File: config.mk
export PLATFORM = asap7
export DESIGN_NAME = pattern_arbiter
export DESIGN_NICKNAME = d
export VERILOG_FILES = /design/src/rtl/pattern_arbiter.sv
export SDC_FILE = /design/constraint.sdc
export NUM_CORES = 1
export LEC_CHECK = 0
export ABC_AREA = 1
export ABC_CLOCK_PERIOD_IN_PS = 860
export BUFFER_PORTS_ARGS = -buffer_cell BUFx2_ASAP7_75t_R
export CORE_UTILIZATION = 60
export CORNER = TC
export CTS_CLUSTER_DIAMETER = 5
export DETAILED_ROUTE_END_ITERATION = 6
export GPL_TIMING_DRIVEN = 0
export PLACE_DENSITY_LB_ADDON = 0.15
export SKIP_LAST_GASP = 1
export SLEW_MARGIN = 0
export SYNTH_ARGS = -nofsm -noshare
export SYNTH_HDL_FRONTEND = slang
export SYNTH_SLANG_ARGS = --single-unit
File: constraint.sdc
# times in ps, capacitances in fF
create_clock -name CLK -period 860 [get_ports CLK]
set_clock_uncertainty 10 [all_clocks]
set_input_delay 172 -clock CLK [delete_from_list [all_inputs] [get_ports CLK]]
set_output_delay 172 -clock CLK [all_outputs]
set_load 3 [all_outputs]
File: src/rtl/pattern_arbiter.sv
// pattern_arbiter: owns the shared seven-segment display and picks which of three
// pattern generators drives it. Buttons are synchronized and debounced. Simultaneous
// presses resolve by fixed priority. A source switch blanks the display for
// BLANK_CYCLES. After IDLE_STEPS step_en pulses without a press, the block
// auto-rotates through the patterns.
//
// Ports:
//   CLK              system clock
//   RST              synchronous, active-high reset
//   btn1/btn2/btn3   raw asynchronous buttons selecting pattern 0/1/2
//   step_en          one-cycle strobe at the selected pattern speed
//   seg_a/b/c        active-low segment buses of patterns 0/1/2
//   an_a/b/c         active-low anode buses of patterns 0/1/2
//   seg, an          registered display outputs
//   active           index of the displayed pattern (0..2)
//   auto_mode        high while auto-rotating
module pattern_arbiter #(
   parameter int unsigned DB_CYCLES    = 500000,
   parameter int unsigned BLANK_CYCLES = 1000000,
   parameter int unsigned IDLE_STEPS   = 64,
   parameter int unsigned AUTO_STEPS   = 16
) (
   input  logic       CLK,
   input  logic       RST,
   input  logic       btn1,
   input  logic       btn2,
   input  logic       btn3,
   input  logic       step_en,
   input  logic [7:0] seg_a,
   input  logic [7:0] seg_b,
   input  logic [7:0] seg_c,
   input  logic [3:0] an_a,
   input  logic [3:0] an_b,
   input  logic [3:0] an_c,
   output logic [7:0] seg,
   output logic [3:0] an,
   output logic [1:0] active,
   output logic       auto_mode
);

   localparam int unsigned DbW    = $clog2(DB_CYCLES + 1);
   localparam int unsigned BlankW = $clog2(BLANK_CYCLES + 1);
   localparam int unsigned IdleW  = $clog2(IDLE_STEPS + 1);
   localparam int unsigned RotW   = $clog2(AUTO_STEPS + 1);

   // Counter values on the cycle before each counter reaches its limit.
   localparam logic [DbW-1:0]    DbLast    = DbW'(DB_CYCLES - 1);
   localparam logic [BlankW-1:0] BlankLast = BlankW'(BLANK_CYCLES - 1);
   localparam logic [IdleW-1:0]  IdleLast  = IdleW'(IDLE_STEPS - 1);
   localparam logic [IdleW-1:0]  IdleSat   = IdleW'(IDLE_STEPS);
   localparam logic [RotW-1:0]   RotLast   = RotW'(AUTO_STEPS - 1);

   typedef enum logic [1:0] {
      StManual,
      StBlank,
      StAuto
   } state_e;

   // ------------------------------------------------------------------
   // Button synchronizers and debouncers
   // ------------------------------------------------------------------
   logic [2:0]          btn_raw;
   logic [2:0]          meta_q, sync_q;
   logic [2:0]          db_q, db_d, db_prev_q;
   logic [2:0][DbW-1:0] db_cnt_q, db_cnt_d;
   logic [2:0]          press;

   assign btn_raw = {btn3, btn2, btn1};

   // A level change is accepted once the synced level has disagreed with the
   // debounced level for DB_CYCLES consecutive cycles.
   always_comb begin
      db_d     = db_q;
      db_cnt_d = '0;
      for (int i = 0; i < 3; i++) begin
         if (sync_q[i] != db_q[i]) begin
            if (db_cnt_q[i] == DbLast) begin
               db_d[i] = sync_q[i];
            end else begin
               db_cnt_d[i] = db_cnt_q[i] + 1'b1;
            end
         end
      end
   end

   // Only the rising edge of the debounced level counts; releases are silent.
   assign press = db_q & ~db_prev_q;

   always_ff @(posedge CLK) begin
      if (RST) begin
         meta_q    <= '0;
         sync_q    <= '0;
         db_q      <= '0;
         db_prev_q <= '0;
         db_cnt_q  <= '0;
      end else begin
         meta_q    <= btn_raw;
         sync_q    <= meta_q;
         db_q      <= db_d;
         db_prev_q <= db_q;
         db_cnt_q  <= db_cnt_d;
      end
   end

   // ------------------------------------------------------------------
   // Priority: btn1 > btn2 > btn3
   // ------------------------------------------------------------------
   logic       any_press;
   logic [1:0] press_tgt;

   assign any_press = |press;

   always_comb begin
      if (press[0]) begin
         press_tgt = 2'd0;
      end else if (press[1]) begin
         press_tgt = 2'd1;
      end else begin
         press_tgt = 2'd2;
      end
   end

   // ------------------------------------------------------------------
   // Sequencer FSM
   // ------------------------------------------------------------------
   state_e            state_q, state_d;
   logic [1:0]        active_q, active_d;
   logic [1:0]        target_q, target_d;
   logic [BlankW-1:0] blank_q, blank_d;
   logic [IdleW-1:0]  idle_q, idle_d;
   logic [RotW-1:0]   rot_q, rot_d;

   always_comb begin
      state_d  = state_q;
      active_d = active_q;
      target_d = target_q;
      blank_d  = blank_q;
      idle_d   = idle_q;
      rot_d    = rot_q;

      unique case (state_q)
         StManual: begin
            // A press takes precedence over a same-cycle step_en.
            if (any_press) begin
               if (press_tgt != active_q) begin
                  state_d  = StBlank;
                  target_d = press_tgt;
                  blank_d  = '0;
               end else begin
                  idle_d = '0;
               end
            end else if (step_en) begin
               if (idle_q == IdleLast) begin
                  state_d = StAuto;
                  idle_d  = IdleSat;
                  rot_d   = '0;
               end else begin
                  idle_d = idle_q + 1'b1;
               end
            end
         end

         StBlank: begin
            if (any_press) begin
               target_d = press_tgt;
               blank_d  = '0;
            end else if (blank_q == BlankLast) begin
               state_d  = StManual;
               active_d = target_q;
               blank_d  = '0;
               idle_d   = '0;
            end else begin
               blank_d = blank_q + 1'b1;
            end
         end

         StAuto: begin
            if (any_press) begin
               if (press_tgt != active_q) begin
                  state_d  = StBlank;
                  target_d = press_tgt;
                  blank_d  = '0;
               end else begin
                  state_d = StManual;
                  idle_d  = '0;
               end
            end else if (step_en) begin
               if (rot_q == RotLast) begin
                  rot_d    = '0;
                  active_d = (active_q == 2'd2) ? 2'd0 : active_q + 2'd1;
               end else begin
                  rot_d = rot_q + 1'b1;
               end
            end
         end

         default: begin
            state_d = StManual;
         end
      endcase
   end

   always_ff @(posedge CLK) begin
      if (RST) begin
         state_q  <= StManual;
         active_q <= 2'd0;
         target_q <= 2'd0;
         blank_q  <= '0;
         idle_q   <= '0;
         rot_q    <= '0;
      end else begin
         state_q  <= state_d;
         active_q <= active_d;
         target_q <= target_d;
         blank_q  <= blank_d;
         idle_q   <= idle_d;
         rot_q    <= rot_d;
      end
   end

   // ------------------------------------------------------------------
   // Registered display output
   // ------------------------------------------------------------------
   logic [7:0] seg_q, seg_d;
   logic [3:0] an_q, an_d;

   always_comb begin
      seg_d = 8'hFF;
      an_d  = 4'hF;
      if (state_q != StBlank) begin
         case (active_q)
            2'd0: begin
               seg_d = seg_a;
               an_d  = an_a;
            end
            2'd1: begin
               seg_d = seg_b;
               an_d  = an_b;
            end
            default: begin
               seg_d = seg_c;
               an_d  = an_c;
            end
         endcase
      end
   end

   always_ff @(posedge CLK) begin
      if (RST) begin
         seg_q <= 8'hFF;
         an_q  <= 4'hF;
      end else begin
         seg_q <= seg_d;
         an_q  <= an_d;
      end
   end

   assign seg       = seg_q;
   assign an        = an_q;
   assign active    = active_q;
   assign auto_mode = (state_q == StAuto);

endmodule

## After elaboration in Yosys (flattened, before gate mapping)

Cells that the tools add are included.

- Logic and storage cells: 125
- Output and inout port bits: 15
- Bits in registers: 119
- Bits of input ports: 42

- Eq/ne operators: 30
- Bitwise operators: 6
- Add/sub/neg operators: 7
- Reductions and logical operators: 21
- Muxes and demuxes: 44

Operator list:

| kind | count |
|---|---|
| 20-bit 2-to-1 mux | 4 |
| 19-bit by 1-bit adder with 19-bit output, second input constant | 3 |
| 19-bit equality test, second input constant | 3 |
| 7-bit 2-to-1 mux | 7 |
| 20-bit one-hot mux with 2 select lines | 1 |
| 2-bit 2-to-1 mux | 18 |
| 5-bit 2-to-1 mux | 6 |
| 7-bit one-hot mux with 3 select lines | 1 |
| 20-bit by 1-bit adder with 20-bit output, second input constant | 1 |
| 20-bit equality test, second input constant | 1 |
| 6-bit AND reduction | 3 |
| 2-bit inequality test, second input constant | 8 |
| 8-bit one-hot mux with 2 select lines | 1 |
| 3-bit OR reduction | 4 |
| 2-bit by 1-bit inequality test with 1-bit output, second input constant | 5 |
| 5-bit one-hot mux with 2 select lines | 1 |
| 3-bit inequality test, second input constant | 3 |
| 2-bit one-hot mux with 2 select lines | 2 |
| 4-bit one-hot mux with 2 select lines | 1 |
| 7-bit by 1-bit adder with 7-bit output, second input constant | 1 |
| 7-bit by 6-bit equality test with 1-bit output, second input constant | 1 |
| 2-bit one-hot mux with 3 select lines | 1 |
| 2-bit AND reduction | 3 |
| 2-bit nonzero test | 3 |
| 17 further kinds | 26 |

## Logic depth before layout (Yosys ltp)

Gate-level depths: netlist of the first run.

- Word-level depth: 8
- Depth in mapped cells: 10
- Mapped depth without buffers: 10

## Worst setup path before layout of the first run

No wires, ideal clock.

- Kind: input to register
- Start: input RST
- End: register db_cnt_q[15] (netlist name)
- Path slack: 470.5 ps
- Data required time: 829.7 ps
- Library setup time: 20.3 ps
- Data arrival time: 359.2 ps
- Cell stages on the path: 7
- Buffers on the path: 2
- Cell sequence: BUFx2 > INVx2 > AND2x2 > INVx1 > AOI21x1 > BUFx3 > AND3x1

- Cells in the longest elaborated chain, start to end: 1

Ends and longest elaborated chain:

| element | line | source |
|---|---|---|
| start: declaration | 24 | `input logic RST,` |
| 3-bit OR reduction (no source line) | - |  |
| end signal: assignment | 101 | `db_cnt_q <= db_cnt_d;` |
| end: declaration | 65 | `logic [2:0][DbW-1:0] db_cnt_q, db_cnt_d;` |

No other way between the ends.
A chain may end at the register's enable or synchronous reset.

## Worst setup path in the final report of the first run

- Start: register active_q[1] (netlist: active[1])
- End: output active[1]

RTL lines:

| element | line | source |
|---|---|---|
| start: declaration | 127 | `logic [1:0] active_q, active_d;` |
| start signal: assignment | 213 | `active_q <= active_d;` |
| end: declaration | 37 | `output logic [1:0] active,` |

No word-level cell between the ends.

==> results by group, run 1 <==
Worst setup path
  – CP endpoint kind: output pin
  – CP Cell Sequence: INVx1, BUFx2, BUFx2
  – Crit path kind: reg -> out
  – CP max FO: 10
  – Critical Path Max Stage Delay: 60 ps
  – Critical path origin: active[1]
  – Crit-path slowest cell: DFFHQNx1
  – Top cell by count, worst path: BUFx2
  – Critical Path Source Type: register
  – Required @ worst endpoint: 678 ps
  – Crit Reg-Reg Startpoint: blank_q[14]
  – Crit-path leading delay family: buffers and inverters
  – FF-to-FF path depth: 10
  – Number of buffers and inverters on the critical path: 3
  – CP arrival: 256 ps
  – Reg2Reg Capture Point: blank_q[18]
  – Worst reg-to-reg setup slack: 526 ps

Route
  – Drc violations: 0
  – Detailed-route wire length: 1610 um
  – Wire length per cell: 1.74 um
  – Initial drt markers: 117
  – ANT nets after route: 0
  – Vias per cell: 6.78
  – Total number of vias: 6244
  – DR pass1 iterations: 4

Pwr
  – VDD IR-drop max: 1.58 mV
  – Power per cell area: 3760 nW/um^2
  – Static Leak: 0.0982 uW

CTS
  – # resized after CTS: 0
  – Post-CTS Setup Bufs: 0
  – CTS tree: built
  – # clock sinks: 119
  – H-tree levels: 4
  – Worst-Skew Late Latency: 85 ps
  – Clk slew on worst S/H paths: 14 ps
  – Cts hold-fix bufs: 0
  – Clock root buffer: BUFx4
  – Clk buf depth: 2
  – CTS Buf Count: 17

Flow run
  – Max Cap Viol: 0

Logic synthesis
  – Post-synth ARST share: 0%
  – Post-Syn Area: 93.4 um^2
  – Cell count after synthesis: 745
  – Synth top area cells: DFFHQNx1 (37%), NOR2x1 (8.6%), NAND2x1 (6.5%)
  – Ys Warns: 1
  – Synthesized flop and latch total: 119
  – Share of the synthesized area in the top cell type: 37.1%
  – Post-synthesis cell type count: 36
  – Top-count cell post-synth: DFFHQNx1
  – Syn_area_per_cell: 0.125 um^2
  – Dominant synthesized flop cell: DFFHQNx1
  – Synthesized Nets: 787
  – Sequential area share after synthesis: 37.1%
  – Cell taking the most area after synthesis: DFFHQNx1
  – Synth top cells by count: DFFHQNx1 (119), INVx1 (96), NOR2x1 (92), NAND2x1 (69), AND3x1 (48)

STA
  – Relative slew slack: 67.9%
  – Fmax: 2280 MHz
  – RSZ-0062 raised after global routing: false
  – Post-layout min period: 438 ps
  – Setup violators final: 0
  – Setup TNS: 0 ps
  – Slew @ Worst Pin: 103 ps
  – Max-slew violations: 0
  – Final period utilization: 50.9%
  – Hold Vio Cnt, Final: 0

Final layout
  – Proportion of layout cells with a drive suffix above 1: 26.1%
  – Design area: 106 um^2
  – Layout area overhead: 13.8%
  – # diodes: 0
  – Nets@finish: 861

Min path
  – Hold_sp: meta_q[1]
  – WHS Endpoint: sync_q[1]
  – Hold Path Class: reg -> reg
  – Worst Hold Path Cells: 1

Placed design
  – DP Area: 100 um^2
  – Gpl congestion: 0.578
  – Port Buf Inserts: 55
  – DP HPWL: 1210 um

Floorplan
  – Core area: 151 um^2
  – Die height: 14.5 um
  – Die ar.: 210 um^2
  – Initial Util: 61.9%
  – Io pins: 57
  – Die X: 14.5 um
  – Rows: 45

GRT
  – Tot GR Track Use: 9.75%
  – First-pass GRT wire length: 2680 um
  – Largest net degree at the start of global routing: 17
  – Vias in the first global route: 6117
  – GRT overflow: 0

Run status
  – Outcome: completed
==> state kept, by name, summed over array words and instances, names as in the netlist <==
register,count
state_q,2
seg,8
rot_q,5
db_prev_q,3
an,4
meta_q,3
sync_q,3
active,2
db_q,3
idle_q,7
target_q,2
db_cnt_q,57
blank_q,20
==> logic make-up after synthesis <==
family	after synthesis	share of synthesized area (%)
compound gates	160	19.1
xor+xnor	22	3.78
simple gates	313	32.4
buf+inv	131	7.63
flops	119	37.1
==> metrics by stage <==
step / hold slack (ps) / power, uW / util [%] / std cells / setup WS, ps
final: 39.8 / 399 / 70.4 / 921 / 422
after global routing: 41.7 / 406 / 70.4 / 921 / 407
after CTS: 40.4 / 400 / 70.4 / 921 / 420
after detailed placement: 40.0 / 188 / 66.3 / 890 / 437
after global placement: 39.0 / 188 / 66.3 / 890 / 438
after floorplan: 38.9 / 182 / - / 745 / 470
==> area by class of cell <==
type | count | area [um^2]
Multi-Input combinational cell | 495 | 51.6
Fill cell | 784 | 44.6
Sequential cell | 119 | 34.7
Clock buffer | 26 | 5.77
Inverter | 112 | 5.29
Timing Repair Buffer | 55 | 4.01
Tap cell | 90 | 2.62
Buffer | 19 | 1.84
Clock inverter | 5 | 0.452
==> report_power, final <==
part	internal (uW)	switching [uW]
Clock	144	72.0
Sequential	166	0.940
Combinational	7.80	8.15
Total	318	81.1
==> per-layer routing <==
metal	wire [um]	global-route usage [%]	vias up
M1	-	-	2581
M2	578	19.6	3296
M3	832	20.4	273
M4	89	2.73	94
M5	106	4.85	0
M6	0	0	0
M7	0	0	-
==> cells in the final DEF (no fill, tap or decap), drive strengths merged <==
cell	instances
DFFHQN	119
INV	117
BUF	100
NOR2	96
NAND2	75
AND3	48
AOI21	43
AO21	39
OAI21	33
AND2	29
OA21	25
XOR2	21
NAND3	15
OR3	14
NOR3	12
AO221	12
OR4	10
AND4	9
OR2	5
AOI211	3
AOI22	2
OAI22	2
XNOR2	1
OA211	1
==> worst max path at each step <==
stage	endpoint	cells past startpoint
2_1_floorplan	db_cnt_q[15]	7
3_3_place_gp	db_cnt_q[11]	7
3_5_place_dp	db_cnt_q[11]	7
4_1_cts	active[1]	3
5_1_grt	active[1]	3
6_report	active[1]	3
Power figures use the tool's default switching activity.
==> run 2: changes to the inputs <==
--- a/config.mk
+++ b/config.mk
@@ -5,8 +5,8 @@
 export SDC_FILE = /design/constraint.sdc
 export NUM_CORES = 1
 export LEC_CHECK = 0
-export ABC_AREA = 1
-export ABC_CLOCK_PERIOD_IN_PS = 860
+export ABC_AREA = 0
+export ABC_CLOCK_PERIOD_IN_PS = 430
 export BUFFER_PORTS_ARGS = -buffer_cell BUFx2_ASAP7_75t_R
 export CORE_UTILIZATION = 60
 export CORNER = TC
==> constraint.sdc (replaced) <==
# times in ps, capacitances in fF
create_clock -name CLK -period 430 [get_ports CLK]
set_clock_uncertainty 10 [all_clocks]
set_input_delay 86 -clock CLK [delete_from_list [all_inputs] [get_ports CLK]]
set_output_delay 86 -clock CLK [all_outputs]
set_load 3 [all_outputs]
==> results by group, run 2 <==
Run status
  – Outcome: completed

CTS
  – H-tree levels: 4 (unchanged)
  – Clk slew on worst S/H paths: 15 ps (about the same)
  – Clk buf depth: 2 (unchanged)
  – Clock root buffer: BUFx4
  – # resized after CTS: 0 (unchanged)
  – Cts hold-fix bufs: 0 (unchanged)
  – CTS tree: built
  – CTS Buf Count: 17 (unchanged)
  – Worst-Skew Late Latency: 84 ps (about the same)
  – Post-CTS Setup Bufs: 0 (unchanged)
  – # clock sinks: 119 (unchanged)

STA
  – Hold slack: 12.5 ps (-27.3 ps)
  – Setup violators final: 0 (unchanged)
  – Post-layout min period: 382 ps
  – Max-slew violations: 0 (unchanged)
  – Setup TNS: 0 ps (unchanged)
  – Fmax: 2620 MHz
  – Slew @ Worst Pin: 76.9 ps (-26.0 ps)
  – Final period utilization: 88.8%
  – Hold Vio Cnt, Final: 0 (unchanged)
  – Relative slew slack: 76.0% (+8.1 points)
  – RSZ-0062 raised after global routing: false

Flow run
  – Max Cap Viol: 0 (unchanged)

Final layout
  – Proportion of layout cells with a drive suffix above 1: 31.5% (+5.4 points)
  – Leading cell type in the layout, fill and taps excluded: DFFHQNx1
  – Max reg flops: 57 (unchanged)
  – Post-layout utilization of the core: 70.9% (+0.45 points)
  – Nets@finish: 766 (-11%)
  – Design area: 97.3 um^2 (-8.4%)
  – Top reg by flops: db_cnt_q
  – # diodes: 0 (unchanged)
  – Commonest non-fill, non-tap cells in the layout: DFFHQNx1 (119), BUFx2 (85), INVx1 (58), OR3x1 (58), AND3x1 (52)
  – Layout area overhead: 15.3%
  – Final Instance Count excl. Fillers: 823 (-11%)

Worst setup path
  – Critical Path Source Type: register
  – Crit path kind: reg -> out
  – Crit-path leading delay family: buffers and inverters
  – Crit-path slowest cell: DFFHQNx1
  – Required @ worst endpoint: 334 ps (-344 ps)
  – CP max FO: 10 (unchanged)
  – CP Capture Point: auto_mode
  – CP endpoint kind: output pin
  – Worst reg-to-reg setup slack: 49 ps (-476 ps)
  – Reg2Reg Capture Point: blank_q[17]
  – Crit Reg-Reg Startpoint: blank_q[0]
  – Worst path depth: 5 (+2)
  – Critical path origin: state_q[1]
  – Number of buffers and inverters on the critical path: 4 (+1)
  – FF-to-FF path depth: 8 (-2)
  – Critical Path Max Stage Delay: 47 ps (-12 ps)
  – Top cell by count, worst path: BUFx2
  – CP Cell Sequence: BUFx2, INVx1, AND2x2, BUFx2, BUFx2
  – CP arrival: 286 ps (+30 ps)

Logic synthesis
  – Synth top cells by count: DFFHQNx1 (119), INVx1 (58), OR3x1 (58), AND3x1 (52), NAND2x1 (46)
  – Post-synthesis cell type count: 34 (-5.6%)
  – Post-synth ARST share: 0% (unchanged)
  – Synthesized flop and latch total: 119 (unchanged)
  – Sequential area share after synthesis: 41.1% (+4.0 points)
  – Dominant synthesized flop cell: DFFHQNx1
  – Cell taking the most area after synthesis: DFFHQNx1
  – Synthesized Nets: 692 (-12%)
  – Top-count cell post-synth: DFFHQNx1
  – Synth top area cells: DFFHQNx1 (41%), OR3x1 (6.0%), AND3x1 (5.4%)
  – Post-Syn Area: 84.4 um^2 (-9.6%)
  – Share of the synthesized area in the top cell type: 41.1% (+4.0 points)
  – Cell count after synthesis: 650 (-13%)
  – Ys Warns: 1 (unchanged)
  – Syn_area_per_cell: 0.130 um^2 (+3.6%)

Placed design
  – Dpl cells: 791 (-11%)
  – DP HPWL: 1090 um (-10%)
  – Gpl congestion: 0.552 (-4.6%)
  – DP Area: 90.9 um^2 (-9.1%)
  – Port Buf Inserts: 55 (unchanged)

Pwr
  – Static Leak: 0.0916 uW (-6.8%)
  – VDD IR-drop max: 4.29 mV (+170%)
  – Power per cell area: 8230 nW/um^2 (+120%)

Floorplan
  – Die ar.: 192 um^2 (-8.3%)
  – Io pins: 57 (unchanged)
  – Die height: 13.9 um (-4.3%)
  – Initial Util: 61.5% (-0.43 points)
  – Die X: 13.9 um (-4.3%)
  – Rows: 43 (-4.4%)
  – Core area: 137 um^2 (-9.0%)

Route
  – DR pass1 iterations: 4 (unchanged)
  – Initial drt markers: 103 (-12%)
  – Vias per cell: 7.37 (+8.7%)
  – Detailed-route wire length: 1480 um (-7.9%)
  – Wire length per cell: 1.80 um (+3.1%)
  – Drc violations: 0 (unchanged)
  – ANT nets after route: 0 (unchanged)
  – Total number of vias: 6065 (-2.9%)

GRT
  – Tot GR Track Use: 9.72% (-0.028 points)
  – Largest net degree at the start of global routing: 17 (unchanged)
  – Vias in the first global route: 5839 (-4.5%)
  – First-pass GRT wire length: 2500 um (-6.7%)
  – GRT overflow: 0 (unchanged)

Min path
  – Hold Path Class: in -> reg
run 2: layout make-up:
type                       count  area [um^2]
multi-input combinational    446         45.2
fill                         696         40.0
sequential                   119         34.7
clock buffer                  27         5.95
timing repair buffer          55         4.01
inverter                      58         2.54
tap                           86         2.51
buffer                        27         1.97
clock inverter                 5        0.437
run 2: how the worst min path moves through the flow:
| stage | start | endpoint | cells past startpoint |
|---|---|---|---|
| 2_1_floorplan | meta_q[0] | sync_q[0] | 1 |
| 3_3_place_gp | meta_q[2] | sync_q[2] | 1 |
| 3_5_place_dp | meta_q[0] | sync_q[0] | 1 |
| 4_1_cts | btn1 | meta_q[0] | 2 |
| 5_1_grt | btn2 | meta_q[1] | 2 |
| 6_report | btn2 | meta_q[1] | 2 |
run 2: cells by family (layout without fill, tap and decap cells):
group,Yosys count,after routing,synth area share (%)
and+or+nand+nor,298,298,32.6
AOI/OAI and AO/OA,131,131,17.7
DFF,119,119,41.1
buffers and inverters,85,172,5.34
xor gates and xnor gates,17,17,3.26
run 2: power by group:
group	internal, uW	switching, uW
logic	15.2	13.7
registers	332	1.98
clock network	296	142
run 2: per-stage QoR:
step           total power (uW)  setup WS [ps]
3_3_place_gp                372           51.1
6_report                    801           48.2
4_1_cts                     804           47.1
3_5_place_dp                373           48.5
5_1_grt                     816           35.5
2_1_floorplan               362           65.5
run 2: layer usage:
| layer | GRT usage [%] | wire [um] |
|---|---|---|
| M2 | 21.3 | 570 |
| M3 | 19.2 | 729 |
| M4 | 3.00 | 101 |
| M5 | 4.24 | 75 |
| M6 | 0 | 0 |
| M7 | 0 | 0 |
==> run 3: changes to the inputs <==
--- a/config.mk
+++ b/config.mk
@@ -13,7 +13,8 @@
 export CTS_CLUSTER_DIAMETER = 5
 export DETAILED_ROUTE_END_ITERATION = 6
 export GPL_TIMING_DRIVEN = 0
-export PLACE_DENSITY_LB_ADDON = 0.15
+export PLACE_DENSITY = 0.79
+export SETUP_SLACK_MARGIN = 5.0
 export SKIP_LAST_GASP = 1
 export SLEW_MARGIN = 0
 export SYNTH_ARGS = -nofsm -noshare
==> results by group, run 3 (synthesis gave the netlist of run 2 again) <==
Floorplan
  – Die height: 13.9 um (unchanged)
  – Rows: 43 (unchanged)
  – Core area: 137 um^2 (unchanged)
  – Initial Util: 61.5% (unchanged)
  – Die X: 13.9 um (unchanged)
  – Die ar.: 192 um^2 (unchanged)
  – Io pins: 57 (unchanged)

Worst setup path
  – CP arrival: 287 ps (about the same)
  – Required @ worst endpoint: 334 ps (about the same)
  – Critical Path Max Stage Delay: 47 ps (about the same)
  – Reg2Reg Capture Point: blank_q[1]
  – CP Cell Sequence: BUFx2, INVx1, AND2x2, BUFx2, BUFx2
  – Critical path origin: state_q[1]
  – Crit path kind: reg -> out
  – Top cell by count, worst path: BUFx2
  – CP endpoint kind: output pin
  – CP max FO: 10 (unchanged)
  – Crit-path slowest cell: DFFHQNx1
  – Crit Reg-Reg Startpoint: db_q[1]
  – Worst reg-to-reg setup slack: 50 ps (about the same)
  – FF-to-FF path depth: 8 (unchanged)
  – Critical Path Source Type: register

GRT
  – GRT overflow: 0 (unchanged)
  – Tot GR Track Use: 9.51% (-0.21 points)
  – Vias in the first global route: 5695 (-2.5%)
  – First-pass GRT wire length: 2440 um (-2.3%)
  – Largest net degree at the start of global routing: 17 (unchanged)

CTS
  – Worst-Skew Late Latency: 84 ps (about the same)
  – CTS Buf Count: 17 (unchanged)
  – # clock sinks: 119 (unchanged)
  – Clk slew on worst S/H paths: 14 ps (about the same)
  – CTS tree: built
  – Cts hold-fix bufs: 0 (unchanged)
  – H-tree levels: 4 (unchanged)
  – Post-CTS Setup Bufs: 0 (unchanged)
  – Clock root buffer: BUFx4
  – Clk buf depth: 2 (unchanged)
  – # resized after CTS: 0 (unchanged)

Pwr
  – Sequential Power Share: 42.4% (+0.7 points)
  – VDD IR-drop max: 3.72 mV (-13%)
  – Sw Pwr: 156 uW (-1.0%)
  – Clock share of power: 54.0% (-0.7 points)
  – Logic pwr share: 3.7% (about the same)
  – Power per cell area: 8120 nW/um^2 (-1.4%)
  – Static Leak: 0.0913 uW (-0.34%)
  – Net Sw Frac: 19.8% (+0.12 points)
  – Internal Power: 632 uW (-1.7%)

Final layout
  – Commonest non-fill, non-tap cells in the layout: DFFHQNx1 (119), BUFx2 (84), INVx1 (58), OR3x1 (58), AND3x1 (52)
  – Proportion of layout cells with a drive suffix above 1: 31.5% (unchanged)
  – Top reg by flops: db_cnt_q
  – # diodes: 0 (unchanged)
  – Leading cell type in the layout, fill and taps excluded: DFFHQNx1
  – Design area: 97.1 um^2 (-0.18%)
  – Post-layout utilization of the core: 70.8% (-0.13 points)
  – Nets@finish: 766 (unchanged)
  – Max reg flops: 57 (unchanged)
  – Layout area overhead: 15.1%
  – Final Instance Count excl. Fillers: 823 (unchanged)

Placed design
  – DP HPWL: 1100 um (+0.81%)
  – Dpl cells: 791 (unchanged)
  – Port Buf Inserts: 55 (unchanged)
  – DP Area: 90.9 um^2 (unchanged)
  – Gpl congestion: 0.557 (+0.96%)

Flow run
  – Max Cap Viol: 0 (unchanged)

Route
  – ANT nets after route: 0 (unchanged)
  – DR pass1 iterations: 4 (unchanged)
  – Wire length per cell: 1.80 um (unchanged)
  – Detailed-route wire length: 1480 um (unchanged)
  – Initial drt markers: 179 (+74%)
  – Vias per cell: 7.25 (-1.6%)
  – Drc violations: 0 (unchanged)
  – Total number of vias: 5968 (-1.6%)

Run status
  – Outcome: completed

STA
  – Setup violators final: 0 (unchanged)
  – RSZ-0062 raised after global routing: false
  – Slew @ Worst Pin: 76.4 ps (-0.510 ps)
  – Post-layout min period: 383 ps (+1.10 ps)
  – Relative slew slack: 76.1% (+0.16 points)
  – Max-slew violations: 0 (unchanged)
  – Hold Vio Cnt, Final: 0 (unchanged)
  – Fmax: 2610 MHz (-0.29%)
  – Setup TNS: 0 ps (unchanged)
  – Final period utilization: 89.0% (+0.26 points)

Min path
  – Hold Path Class: in -> reg
  – Hold_sp: btn2
  – Worst Hold Path Cells: 2 (unchanged)
  – WHS Endpoint: meta_q[1]
run 3: changes by cell type in the layout (fill, tap and decap cells not counted):
| cell | before | now |
|---|---|---|
| BUFx24 | 4 | 3 |
| INVx6 | 1 | 2 |
| INVx5 | 1 | 0 |
| BUFx10 | 19 | 20 |
| BUFx2 | 85 | 84 |
| BUFx4f | 0 | 1 |
run 3: how the worst max path moves through the flow:
stage | end | slack, ps | cells past startpoint
after global routing | auto_mode | 36 | 5
final | auto_mode | 47 | 5
after CTS | auto_mode | 47 | 5
after global placement | blank_q[1] | 51 | 8
after floorplan | db_cnt_q[36] | 65 | 6
after detailed placement | db_cnt_q[36] | 49 | 6
run 3: critical path, delay by kind of cell (launching register included):
| family | cells | cell delay [ps] |
|---|---|---|
| buf+inv | 4 | 131 |
| flops | 1 | 47 |
| simple gates | 1 | 25 |
run 3: power by group through the flow:
| stage | Sequential, uW | Clock [uW] | Combinational (uW) |
|---|---|---|---|
| CTS | 334 | 429 | 29.0 |
| floorplan | 343 | 0 | 18.5 |
| detailed placement | 344 | 0 | 28.9 |
| global route | 334 | 439 | 30.1 |
| finish | 334 | 426 | 28.9 |
| global placement | 344 | 0 | 28.7 |
run 3: final cells by class:
cell class,count,area [um^2]
multi-input combinational,446,45.2
buffer,27,1.97
fill,734,40.2
inverter,58,2.54
clock buffer,27,5.76
clock inverter,5,0.452
tap,86,2.51
sequential,119,34.7
timing repair buffer,55,4.01
run 3: metrics by stage:
stage	setup WS, ps	power, uW	hold WS (ps)
3_3_place_gp	50.9	372	39.1
2_1_floorplan	65.5	362	38.9
4_1_cts	46.9	792	9.77
5_1_grt	35.9	803	6.12
3_5_place_dp	48.5	373	39.9
6_report	47.1	789	11.6
run 3: layer usage:
layer / wire length (um) / track usage, % / vias up
M1: - / - / 2446
M2: 575 / 20.4 / 3178
M3: 743 / 19.2 / 281
M4: 91 / 2.95 / 63
M5: 68 / 4.05 / 0
M6: 0 / 0 / 0
M7: 0 / 0 / -
